[src/rtl/pearson_pkg.sv]
// Shared definitions for the Pearson hash engine: permutation table function,
// its constants and the message FSM state encoding.
package pearson_pkg;

  localparam logic [7:0] PEARSON_MUL = 8'd167;
  localparam logic [7:0] PEARSON_ADD = 8'd13;

  typedef enum logic [1:0] {
    IDLE  = 2'd0,
    ACCUM = 2'd1,
    DONE  = 2'd2
  } state_e;

  // T[x] = (167*x + 13) mod 256; 8-bit arithmetic supplies the modulo.
  function automatic logic [7:0] pearson_t(input logic [7:0] x);
    logic [7:0] r;
    r = x * PEARSON_MUL + PEARSON_ADD;
    return r;
  endfunction

endpackage

[src/rtl/pearson_lane.sv]
// One 8-bit Pearson hash lane: running hash register plus the first-byte /
// chained lookup that produces its next value.
module pearson_lane
  import pearson_pkg::*;
#(
  parameter int LANE_IDX = 0
) (
  input  logic       clk_i,
  input  logic       reset_i,
  input  logic       load_i,
  input  logic       first_i,
  input  logic [7:0] data_i,
  output logic [7:0] hash_next_o
);

  localparam logic [7:0] LANE_OFFS = 8'(LANE_IDX);

  logic [7:0] hash_q;
  logic [7:0] lookup_idx;

  // The first byte is seeded with the lane index so lanes diverge.
  assign lookup_idx  = first_i ? (data_i + LANE_OFFS) : (hash_q ^ data_i);
  assign hash_next_o = pearson_t(lookup_idx);

  always_ff @(posedge clk_i or posedge reset_i) begin
    if (reset_i) begin
      hash_q <= 8'h00;
    end else if (load_i) begin
      hash_q <= hash_next_o;
    end
  end

endmodule

[src/rtl/pearson_hash_stream.sv]
// Streaming multi-lane Pearson hash: accepts framed bytes over valid/ready and
// presents the hash and saturating length over a second valid/ready port.
module pearson_hash_stream
  import pearson_pkg::*;
#(
  parameter int LANES = 2,
  parameter int CNT_W = 16
) (
  input  logic               clk_i,
  input  logic               reset_i,
  input  logic               msg_valid_i,
  input  logic [7:0]         msg_data_i,
  input  logic               msg_last_i,
  output logic               msg_ready_o,
  output logic               hash_valid_o,
  input  logic               hash_ready_i,
  output logic [8*LANES-1:0] hash_o,
  output logic [CNT_W-1:0]   len_o,
  output logic               busy_o,
  output logic [1:0]         dbg_state_o
);

  // Handshakes: a transfer happens on a rising edge where valid && ready are
  // both high; valid must not depend on ready, and data is held until taken.

  localparam logic [CNT_W-1:0] CNT_MAX = {CNT_W{1'b1}};

  state_e             state_q, state_d;
  logic               accept;
  logic               first_byte;
  logic [8*LANES-1:0] lane_next;
  logic [CNT_W-1:0]   cnt_q, cnt_d;
  logic [8*LANES-1:0] hash_q;
  logic [CNT_W-1:0]   len_q;

  assign accept     = msg_valid_i && msg_ready_o;
  assign first_byte = (state_q == IDLE);

  for (genvar i = 0; i < LANES; i++) begin : g_lane
    pearson_lane #(.LANE_IDX(i)) u_lane (
      .clk_i      (clk_i),
      .reset_i    (reset_i),
      .load_i     (accept),
      .first_i    (first_byte),
      .data_i     (msg_data_i),
      .hash_next_o(lane_next[8*i +: 8])
    );
  end

  always_comb begin
    state_d      = state_q;
    msg_ready_o  = 1'b1;
    hash_valid_o = 1'b0;
    busy_o       = 1'b0;
    case (state_q)
      IDLE: begin
        if (accept) state_d = msg_last_i ? DONE : ACCUM;
      end
      ACCUM: begin
        busy_o = 1'b1;
        if (accept && msg_last_i) state_d = DONE;
      end
      DONE: begin
        msg_ready_o  = 1'b0;
        hash_valid_o = 1'b1;
        if (hash_ready_i) state_d = IDLE;
      end
      default: state_d = IDLE;
    endcase
  end

  // Running length restarts at 1 on a message's first byte and sticks at max.
  always_comb begin
    cnt_d = cnt_q;
    if (accept) begin
      if (first_byte)            cnt_d = {{(CNT_W-1){1'b0}}, 1'b1};
      else if (cnt_q != CNT_MAX) cnt_d = cnt_q + 1'b1;
    end
  end

  always_ff @(posedge clk_i or posedge reset_i) begin
    if (reset_i) begin
      state_q <= IDLE;
      cnt_q   <= '0;
      hash_q  <= '0;
      len_q   <= '0;
    end else begin
      state_q <= state_d;
      cnt_q   <= cnt_d;
      // Results only move on the last byte, so partial hashes never surface.
      if (accept && msg_last_i) begin
        hash_q <= lane_next;
        len_q  <= cnt_d;
      end
    end
  end

  assign hash_o      = hash_q;
  assign len_o       = len_q;
  assign dbg_state_o = state_q;

endmodule

[config.mk]
export PLATFORM = ihp-sg13g2
export DESIGN_NAME = pearson_hash_stream
export DESIGN_NICKNAME = d
export VERILOG_FILES = /design/src/rtl/pearson_pkg.sv /design/src/rtl/pearson_lane.sv /design/src/rtl/pearson_hash_stream.sv
export SDC_FILE = /design/constraint.sdc
export NUM_CORES = 1
export LEC_CHECK = 0
export BUFFER_PORTS_ARGS = -buffer_cell sg13g2_buf_2
export CORE_MARGIN = 20
export CORE_UTILIZATION = 54
export CTS_CLUSTER_SIZE = 7
export DETAILED_ROUTE_END_ITERATION = 6
export PLACE_DENSITY = 0.78
export SKIP_CTS_REPAIR_TIMING = 1
export SYNTH_ARGS = -nofsm -noshare
export SYNTH_HDL_FRONTEND = slang
export SYNTH_SLANG_ARGS = --single-unit
[constraint.sdc]
create_clock -name clk_i -period 1.8 [get_ports clk_i]
set_input_delay 0.18 -clock clk_i [delete_from_list [all_inputs] [get_ports clk_i]]
set_output_delay 0.18 -clock clk_i [all_outputs]
set_load 0.05 [all_outputs]
==> flow_summary.ini, run 1 <==
[run_status]
result_of_the_run = complete, but fails checks
failed_checks = fanout limit, setup timing

[power_and_ir_drop]
seq_power_share = 0.410
part_of_the_power_in_the_clock_network = 0.178
comb_power_share = 0.412
p_int_mw = 4.14
switching_share = 0.351
pwr_density_cell_nw_per_um2 = 663
switching_power_mw = 2.24
design_power_total_mw = 6.37
leakage_nw = 358
maximum_vdd_drop_mv = 10.3

[global_routing]
grt_overflow = 0
grt_antenna_before_repair = 0
grt_usage = 0.0871
grt_pass1_vias = 4393
grt_start_max_net_pins = 17
first_pass_grt_wire_length_mm = 27.1

[critical_path]
startpoint_type = register
critical_path_class = reg -> reg
cp_max_fo = 7
critical-path-top-delay-family = XOR/XNOR gates
crit_chain = buf_4, o21ai_1, xnor2_1, buf_1, nand2_1, a22oi_1, nand2_1, a22oi_1, xnor2_1, xnor2_1, xnor2_1, o21ai_1
worstSetupPathDepth = 12
cp_slowest_stage_delay_ns = 0.25
cp-end-kind = register
critPathArrivalTime_ns = 2.06
timing.critical_path.buf_inv = 2
ff2ff_path_depth = 12
crit_required_ns = 2.01
critical_path.slowest_cell = sg13g2_xnor2_1
most_common_cell_on_crit_path = sg13g2_xnor2_1

[synthesis]
synthesized_netlist_cell_count = 577
avgSynthCellArea_um2 = 14.3
yosysUniqueCellTypes = 32
synth.net_count = 590
yosys_register_bits = 66
yosysSeqAreaShare = 0.392
yosysWarnings = 1
syn_area_um2 = 8250

[sta]
unrepaired_setup_endpoints_after_global_routing = true
worst-slew-pin-transition_ns = 0.283
finalHoldViolCount = 0
timing.max_slew.rel_slack = 0.887
period_utilisation_layout = 1.03
final.setup_skew_ns = 0.00658
setup_total_negative_slack_ns = -0.239
timing.final.max_slew_violations = 0
setup_viol_count_final = 7
fmaxAchievable_ghz = 0.539
worst_setup_margin_ns = -0.0567
hold_slack_ns = 0.0848
fin_crit_ns = 1.86
fanout_violations = 1

[drt]
avgRoutedWirePerCell_um = 23.8
route.detailed.drc = 0
vias_per_cell = 6.28
detail_route.wirelength_mm = 17.2
drtIter0Drc = 320
vias = 4547
top_layer_used = Metal4
metal2_wire_length_mm = 9.62
wl_metal4_um = 698
firstDrtPassIters = 5
detailroute.wirelength.metal3_mm = 6.93
drtAntennaViolNets = 0

[layout]
mostFrequentLayoutCell = sg13g2_o21ai_1
nets = 725
post-route-util = 0.665
final_cell_mix = sg13g2_o21ai_1 (111), sg13g2_buf_1 (93), sg13g2_nand2_1 (71), sg13g2_buf_2 (67), sg13g2_dfrbpq_1 (64)
drive_above_1_share = 0.146
layout-area-overhead-vs-synth_pct = 16.6
layout.cells.non_filler = 724
antenna_cells = 0

[place]
place_hpwl_mm = 13.2
place_congestion = 0.488
dp.cells = 676
numPortBuffers = 49

[clock_tree]
clkSinkCount = 66
ctsRootBufferMaster = sg13g2_buf_4
cts_tree = built
worst_skew_pair.late_latency_ns = 0.33
clock_tree.htree_level_count = 4
cts-buffers-inserted = 17
cts_buffer_depth = 2
post_cts_clock_slew_at_the_launch_and_capture_registers_of_the_worst_setup_and_hold_paths_ns = 0.03

[die]
tap_cells = 0
floorplan.die_area_um2 = 26800
core_area_um2 = 14500
io_pins = 50
starting_density_of_the_core = 0.570
die_x_um = 164
dieHeight_um = 164
row_count = 31

[run]
drv_cap = 0

[worst_hold_path]
hold_class = in -> reg
worst_hold_path.num_cells = 4
-- state kept, by name, summed over array words and instances, names as in the netlist --
signal                flops
cnt_q                    16
hash_o                   16
len_o                    16
g_lane.u_lane.hash_q     16
dbg_state_o               2
-- worst register-to-register path, delay by kind of cell (launching register included) --
kind	cells	stage delay, ns
buffers and inverters	2	0.24
AND/OR/NAND/NOR	2	0.14
XOR/XNOR	4	0.71
flip-flops	1	0.20
AO/OA/AOI/OAI	4	0.46
-- final cells by class --
type,instances,area (um^2)
Clock buffer,17,392
Clock inverter,14,76.2
Fill cell,743,4840
Inverter,31,169
Multi-Input combinational cell,427,4300
Sequential cell,66,3240
Timing Repair Buffer,169,1440
-- cells in the mapped netlist --
master,n,area [um^2]
sg13g2_a21o_1,11,140
sg13g2_a21oi_1,22,200
sg13g2_a21oi_2,1,14.5
sg13g2_a221oi_1,9,131
sg13g2_a22oi_1,25,271
sg13g2_and2_1,10,90.7
sg13g2_and3_1,7,88.9
sg13g2_and4_1,1,14.5
sg13g2_buf_1,32,232
sg13g2_buf_16,3,136
sg13g2_buf_2,13,118
sg13g2_buf_4,3,43.5
sg13g2_buf_8,2,47.2
sg13g2_dfrbpq_1,66,3230
sg13g2_inv_1,31,169
sg13g2_mux2_1,3,54.4
sg13g2_mux2_2,1,20.0
sg13g2_nand2_1,72,523
sg13g2_nand2b_1,5,45.4
sg13g2_nand3_1,18,163
sg13g2_nand4_1,4,43.5
sg13g2_nor2_1,32,232
sg13g2_nor2_2,1,10.9
sg13g2_nor2b_1,8,72.6
sg13g2_nor3_1,14,127
sg13g2_nor3_2,1,16.3
sg13g2_nor4_1,3,32.7
sg13g2_o21ai_1,111,1010
sg13g2_or2_1,3,27.2
sg13g2_or3_1,1,12.7
sg13g2_xnor2_1,51,740
sg13g2_xor2_1,13,189
-- kinds of logic after synthesis --
logic type      synth area share
compound gates             0.214
flops                      0.392
simple gates               0.182
xor+xnor                   0.113
buf+inv                   0.0904
mux                      0.00902
-- power by group through the flow --
stage	registers [mW]	logic [mW]	clock network, mW
after floorplan	2.84	1.59	0
after global placement	2.63	2.42	0
after detailed placement	2.64	2.51	0
after CTS	2.62	2.53	1.15
after global routing	2.64	2.86	1.22
final	2.62	2.62	1.14
-- per-stage QoR --
step / instance area (um^2) / setup WS, ns
global placement: 8970 / -0.00338
finish: 9620 / -0.0567
CTS: 9440 / -0.0466
detailed placement: 8970 / -0.0990
global route: 9620 / -0.188
floorplan: 8300 / -0.159
-- final timing paths --
kind / slack (ns) / start / to
worst min register to register: 0.28 / hash_o[8] / hash_o[8]
worst max-delay path: -0.06 / dbg_state_o[1] / hash_o[7]
worst min-delay path: 0.08 / msg_last_i / dbg_state_o[0]
worst max register to register: -0.06 / dbg_state_o[1] / hash_o[7]
max in group asynchronous: 1.12 / reset_i / len_o[9]
min in group asynchronous: 0.19 / reset_i / g_lane[1].u_lane.hash_q[2]
-- routing by layer --
| metal | GRT usage | up-vias |
|---|---|---|
| Metal3 | 0.127 | 139 |
| Metal5 | 0 | - |
| Metal4 | 0.00274 | 0 |
| Metal1 | - | 2299 |
| Metal2 | 0.231 | 2109 |
(Power assumes the default switching activity.)
==> run 2: changes to the inputs <==
--- a/config.mk
+++ b/config.mk
@@ -7,11 +7,13 @@
 export LEC_CHECK = 0
 export BUFFER_PORTS_ARGS = -buffer_cell sg13g2_buf_2
 export CORE_MARGIN = 20
-export CORE_UTILIZATION = 54
+export CORE_UTILIZATION = 55
 export CTS_CLUSTER_SIZE = 7
 export DETAILED_ROUTE_END_ITERATION = 6
-export PLACE_DENSITY = 0.78
+export PLACE_DENSITY = 0.79
 export SKIP_CTS_REPAIR_TIMING = 1
+export SLEW_MARGIN = 20
 export SYNTH_ARGS = -nofsm -noshare
 export SYNTH_HDL_FRONTEND = slang
+export SYNTH_HIERARCHICAL = 1
 export SYNTH_SLANG_ARGS = --single-unit
==> constraint.sdc (replaced) <==
create_clock -name clk_i -period 1.8 [get_ports clk_i]
set_input_delay 0.27 -clock clk_i [delete_from_list [all_inputs] [get_ports clk_i]]
set_output_delay 0.27 -clock clk_i [all_outputs]
set_load 0.05 [all_outputs]
==> run 2 against run 1 <==
The flow still finishes with violations (fanout limit, setup timing). Hold slack gained 0.046 ns. Non-clock buffer count increased by 31. Synthesized cell count down 2.8%. Cell area grew 8.1%. Setup slack worse by 0.099 ns. Sequential share of layout area down 2.5 points. Power rose by 18%. Area after synthesis is 2.2% higher. Largest power group is now combinational cells. Highest routed layer is now Metal5.
==> flow_summary.ini, run 2 <==
[synthesis]
synth.top_cell.area_share = 0.384
synth.net_count = 574
synthesized_netlist_cell_count = 561
post-synth-top-count-cell = sg13g2_dfrbpq_1
yosys_register_bits = 66
syn_area_um2 = 8420
yosysWarnings = 5
avgSynthCellArea_um2 = 15.0
post_synth_main_area_contributors = sg13g2_dfrbpq_1 (38%), sg13g2_mux2_1 (7.5%), sg13g2_o21ai_1 (7.0%)
synthTopCellsByCount = sg13g2_dfrbpq_1 (66), sg13g2_o21ai_1 (65), sg13g2_nand2_1 (46)
synth_top_cell_by_area = sg13g2_dfrbpq_1
ys.flop_type = sg13g2_dfrbpq_1
yosysSeqAreaShare = 0.384
yosysUniqueCellTypes = 35

[die]
dieHeight_um = 164
floorplan.die_area_um2 = 26800
die_x_um = 164
row_count = 32
starting_density_of_the_core = 0.565
tap_cells = 0
io_pins = 50
core_area_um2 = 14900

[layout]
nets = 768
fill_cells = 658
mostFrequentLayoutCell = sg13g2_buf_1
drive_above_1_share = 0.175
final_cell_mix = sg13g2_buf_1 (116), sg13g2_buf_2 (74), sg13g2_o21ai_1 (65), sg13g2_dfrbpq_1 (64), sg13g2_nand2_1 (43)
layout-area-overhead-vs-synth_pct = 23.5
post-route-util = 0.697
antenna_cells = 0
layout.cells.non_filler = 767

[sta]
worst-slew-pin-transition_ns = 0.327
fanout_violations = 1
final.setup_skew_ns = 0.00649
fin_crit_ns = 1.96
fmaxAchievable_ghz = 0.511
timing.final.max_slew_violations = 0
period_utilisation_layout = 1.09
timing.max_slew.rel_slack = 0.870
setup_total_negative_slack_ns = -1.40
setup_viol_count_final = 14
finalHoldViolCount = 0
unrepaired_setup_endpoints_after_global_routing = true
worst_setup_margin_ns = -0.156

[clock_tree]
worst_skew_pair.late_latency_ns = 0.33
cts_buffer_depth = 2
post_cts_clock_slew_at_the_launch_and_capture_registers_of_the_worst_setup_and_hold_paths_ns = 0.03
cts-buffers-inserted = 17
cts_tree = built
clock_tree.htree_level_count = 4
clkSinkCount = 66
ctsRootBufferMaster = sg13g2_buf_4

[global_routing]
grt_antenna_before_repair = 0
grt_overflow = 0
grt_start_max_net_pins = 17
grt_usage = 0.0932
first_pass_grt_wire_length_mm = 29.1
grt_pass1_vias = 4590

[critical_path]
crit_required_ns = 2.00
critical_path_class = reg -> reg
ff2ff_setup_slack_ns = -0.16
ff2ff_path_depth = 12
cp_max_fo = 5
critPathArrivalTime_ns = 2.16
cp-end-kind = register
regToRegEndpoint = g_lane[0].u_lane/hash_q[7]
startpoint_type = register
rr_startpoint = dbg_state_o[0]

[drt]
detail_route.wirelength_mm = 19.7
metal2_wire_length_mm = 10.6
vias_per_cell = 6.65
drtAntennaViolNets = 0
wl_metal4_mm = 1.49
vias = 5097
drtIter0Drc = 548
route.detailed.drc = 0
avgRoutedWirePerCell_um = 25.7
firstDrtPassIters = 4
detailroute.wirelength.metal3_mm = 7.66

[run_status]
failed_checks = fanout limit, setup timing
result_of_the_run = complete, but fails checks

[place]
numPortBuffers = 49
place_congestion = 0.502
place_hpwl_mm = 14.0
dp.cells = 693
place_ws_ns = -0.103

[power_and_ir_drop]
pwr_density_cell_nw_per_um2 = 721
leakage_nw = 364
maximum_vdd_drop_mv = 13.1

[run]
drv_cap = 0

[worst_hold_path]
hold_class = in -> reg
min-delay-start = hash_ready_i
worst_hold_path.num_cells = 2
hold_path_end = dbg_state_o[1]
-- run 2: worst max path at each step --
stage / cells past startpoint / end / startpoint / slack (ns)
2_1_floorplan: 11 / hash_o[15] / dbg_state_o[0] / -0.15
3_3_place_gp: 11 / hash_o[15] / dbg_state_o[1] / -0.06
3_5_place_dp: 11 / hash_o[15] / dbg_state_o[1] / -0.10
4_1_cts: 11 / hash_o[15] / dbg_state_o[1] / -0.11
5_1_grt: 15 / hash_o[15] / dbg_state_o[0] / -0.25
6_report: 12 / g_lane[0].u_lane/hash_q[7] / dbg_state_o[0] / -0.16
-- run 2: final cells by class --
cell class / count / area (um^2) / share of cell area
flip-flops and latches: 66 / 3240 / 0.311
inverters: 27 / 165 / 0.0159
multi-input cells: 443 / 4810 / 0.462
clock buffers: 17 / 392 / 0.0377
clock inverters: 14 / 76.2 / 0.00733
repair buffers: 200 / 1720 / 0.166
-- run 2: critical path, cell delays in order, from the launching register on --
cell and delay [ns]:
sg13g2_dfrbpq_2 0.19, sg13g2_nor2_2 0.11, sg13g2_buf_2 0.12, sg13g2_nand2b_2 0.10
sg13g2_xor2_1 0.23, sg13g2_buf_1 0.13, sg13g2_nor3_1 0.04, sg13g2_a221oi_1 0.14
sg13g2_xor2_1 0.17, sg13g2_xor2_1 0.21, sg13g2_a21o_2 0.17, sg13g2_nand4_1 0.13
sg13g2_nand3_1 0.08
-- run 2: power breakdown --
part	switching (mW)	internal (mW)	total, mW
Clock	0.449	0.692	1.14
Sequential	0.167	2.53	2.70
Combinational	2.06	1.61	3.66
-- run 2: kinds of logic (layout without fill, tap and decap cells) --
group	after synthesis	in the layout	share of synthesized area
compound gates	143	143	0.169
xor+xnor	50	50	0.0862
mux	35	35	0.0754
flops	66	66	0.384
simple gates	215	215	0.232
buf+inv	52	258	0.0536
-- run 2: through the flow --
| step | area, um^2 | hold slack, ns | power (mW) |
|---|---|---|---|
| CTS | 9910 | 0.107 | 7.12 |
| detailed placement | 9450 | 0.277 | 5.96 |
| global placement | 9450 | 0.275 | 5.84 |
| floorplan | 8430 | 0.273 | 5.03 |
| finish | 10400 | 0.131 | 7.50 |
| global route | 10400 | 0.0981 | 7.87 |
-- run 2: metal layers --
layer / vias up / part of all wire / track usage
Metal5: - / 0.00010 / 0
Metal4: 2 / 0.075 / 0.000688
Metal3: 304 / 0.39 / 0.134
Metal2: 2354 / 0.54 / 0.253
Metal1: 2437 / - / -
==> run 3: changes to the inputs <==
--- a/config.mk
+++ b/config.mk
@@ -6,7 +6,6 @@
 export NUM_CORES = 1
 export LEC_CHECK = 0
 export BUFFER_PORTS_ARGS = -buffer_cell sg13g2_buf_2
-export CORE_MARGIN = 20
 export CORE_UTILIZATION = 55
 export CTS_CLUSTER_SIZE = 7
 export DETAILED_ROUTE_END_ITERATION = 6
==> run 3 against run 2 <==
The run still ends with fanout limit, setup timing unresolved. First-iteration DRC count is 28% lower. Clock skew decreased by 0.0024 ns. Sequential power barely moved. Core utilization decreased by 1.6 points. Routed wire length decreased by 8.6%. Global-route usage grew 0.23 points. Power is 1.8% lower. Die area is 6.0% lower. Non-clock buffer count fell by 20. Cell count shrank 2.6%. Register-to-register slack better by 0.03 ns. Setup slack better by 0.030 ns. Critical path type unchanged. Largest cell class unchanged.
==> flow_summary.ini, run 3 (synthesis results as in run 2) <==
[drt]
vias = 4873
detail_route.wirelength_mm = 18.0
drtIter0Drc = 397
avgRoutedWirePerCell_um = 24.1
drtAntennaViolNets = 0
vias_per_cell = 6.52
route.detailed.drc = 0
firstDrtPassIters = 4

[die]
row_count = 32
dieHeight_um = 159
io_pins = 50
floorplan.die_area_um2 = 25200
core_area_um2 = 14900
die_x_um = 159
tap_cells = 0
starting_density_of_the_core = 0.565

[sta]
final.setup_skew_ns = 0.00413
timing.max_slew.rel_slack = 0.879
fin_crit_ns = 1.93
fanout_violations = 1
timing.final.max_slew_violations = 0
period_utilisation_layout = 1.07
worst_setup_margin_ns = -0.126
fmaxAchievable_ghz = 0.519
finalHoldViolCount = 0
setup_viol_count_final = 10
unrepaired_setup_endpoints_after_global_routing = true
worst-slew-pin-transition_ns = 0.303

[run_status]
result_of_the_run = complete, but fails checks
failed_checks = fanout limit, setup timing

[power_and_ir_drop]
pwr_density_cell_nw_per_um2 = 726
design_power_total_mw = 7.37
seq_power_share = 0.366
comb_power_share = 0.481
p_int_mw = 4.76
switching_power_mw = 2.61
part_of_the_power_in_the_clock_network = 0.153
maximum_vdd_drop_mv = 16.4
switching_share = 0.354
leakage_nw = 366

[worst_hold_path]
hold_class = in -> reg

[global_routing]
grt_pass1_vias = 4553
first_pass_grt_wire_length_mm = 28.7
grt_usage = 0.0956
grt_start_max_net_pins = 17
grt_antenna_before_repair = 0
grt_overflow = 0

[layout]
drive_above_1_share = 0.155
nets = 748
fill_cells = 717
mostFrequentLayoutCell = sg13g2_buf_1
layout.cells.non_filler = 747
post-route-util = 0.681
antenna_cells = 0
layout-area-overhead-vs-synth_pct = 20.6
final_cell_mix = sg13g2_buf_1 (109), sg13g2_o21ai_1 (65), sg13g2_dfrbpq_1 (64), sg13g2_buf_2 (63), sg13g2_nand2_1 (42)

[run]
drv_cap = 0

[clock_tree]
ctsRootBufferMaster = sg13g2_buf_4
clock_tree.htree_level_count = 4
cts_buffer_depth = 2
cts_tree = built
cts-buffers-inserted = 17
clkSinkCount = 66
post_cts_clock_slew_at_the_launch_and_capture_registers_of_the_worst_setup_and_hold_paths_ns = 0.03
worst_skew_pair.late_latency_ns = 0.33

[place]
place_hpwl_mm = 13.7
numPortBuffers = 49
place_congestion = 0.520
dp.cells = 687

[critical_path]
startpoint_type = register
critPathArrivalTime_ns = 2.14
cp-end-kind = register
critical_path_class = reg -> reg
cp_max_fo = 8
crit_required_ns = 2.01
run 3: changes by cell type in the layout (fill, tap and decap cells not counted), moves of 3 or more:
| cell | delta |
|---|---|
| sg13g2_buf_1 | -7 |
| sg13g2_buf_2 | -11 |
| sg13g2_buf_4 | +3 |
| sg13g2_buf_8 | -5 |
| sg13g2_nor2_1 | +3 |
| sg13g2_nor2_2 | -3 |
run 3: layer usage:
layer / GRT usage / wire length, um
Metal4: 0.00214 / 1080
Metal2: 0.271 / 10000
Metal3: 0.127 / 6850
Metal5: 0 / 50
run 3: path summary, 6_finish.rpt:
| check | startpoint | endpoint | slack (ns) | cells after the start |
|---|---|---|---|---|
| worst max-delay path | dbg_state_o[0] | g_lane[1].u_lane/hash_q[7] | -0.13 | 13 |
| worst min-delay path | hash_ready_i | dbg_state_o[1] | 0.1 | 2 |
| worst max register to register | dbg_state_o[0] | g_lane[1].u_lane/hash_q[7] | -0.13 | 13 |
| worst min register to register | len_o[2] | len_o[2] | 0.29 | 2 |
| max in group asynchronous | reset_i | hash_o[3] | 1.00 | 4 |
| min in group asynchronous | reset_i | dbg_state_o[1] | 0.23 | 2 |
run 3: area by class of cell:
cell class / count / area (um^2) / share of cell area
Multi-Input combinational cell: 443 / 4790 / 0.472
Inverter: 27 / 163 / 0.0161
Clock inverter: 14 / 76.2 / 0.00750
Timing Repair Buffer: 180 / 1500 / 0.147
Sequential cell: 66 / 3240 / 0.319
Clock buffer: 17 / 392 / 0.0386
run 3: critical path, stage by stage, from the launching register on:
cell	delay, ns
sg13g2_dfrbpq_2	0.19
sg13g2_nor2_2	0.10
sg13g2_buf_1	0.12
sg13g2_buf_8	0.09
sg13g2_inv_1	0.04
sg13g2_buf_1	0.08
sg13g2_a221oi_1	0.15
sg13g2_nand2b_2	0.13
sg13g2_xnor2_1	0.23
sg13g2_nand3_1	0.20
sg13g2_a22oi_1	0.13
sg13g2_o21ai_1	0.09
sg13g2_xnor2_1	0.14
sg13g2_mux2_1	0.13
run 3: per-stage QoR:
stage	setup slack, ns	hold slack, ns	instance area [um^2]	TNS, ns
5_1_grt	-0.259	0.0832	10200	-2.18
3_5_place_dp	-0.120	0.280	9370	-0.715
2_1_floorplan	-0.147	0.273	8430	-0.607
6_report	-0.126	0.0993	10200	-0.807
3_3_place_gp	-0.0676	0.274	9370	-0.347
4_1_cts	-0.129	0.0886	9830	-0.693
run 3: power by group through the flow:
stage | Sequential [mW] | Combinational, mW | Clock [mW]
6_report | 2.70 | 3.55 | 1.13
3_3_place_gp | 2.71 | 3.16 | 0
2_1_floorplan | 2.99 | 2.03 | 0
3_5_place_dp | 2.72 | 3.26 | 0
4_1_cts | 2.70 | 3.29 | 1.14
5_1_grt | 2.73 | 3.87 | 1.22
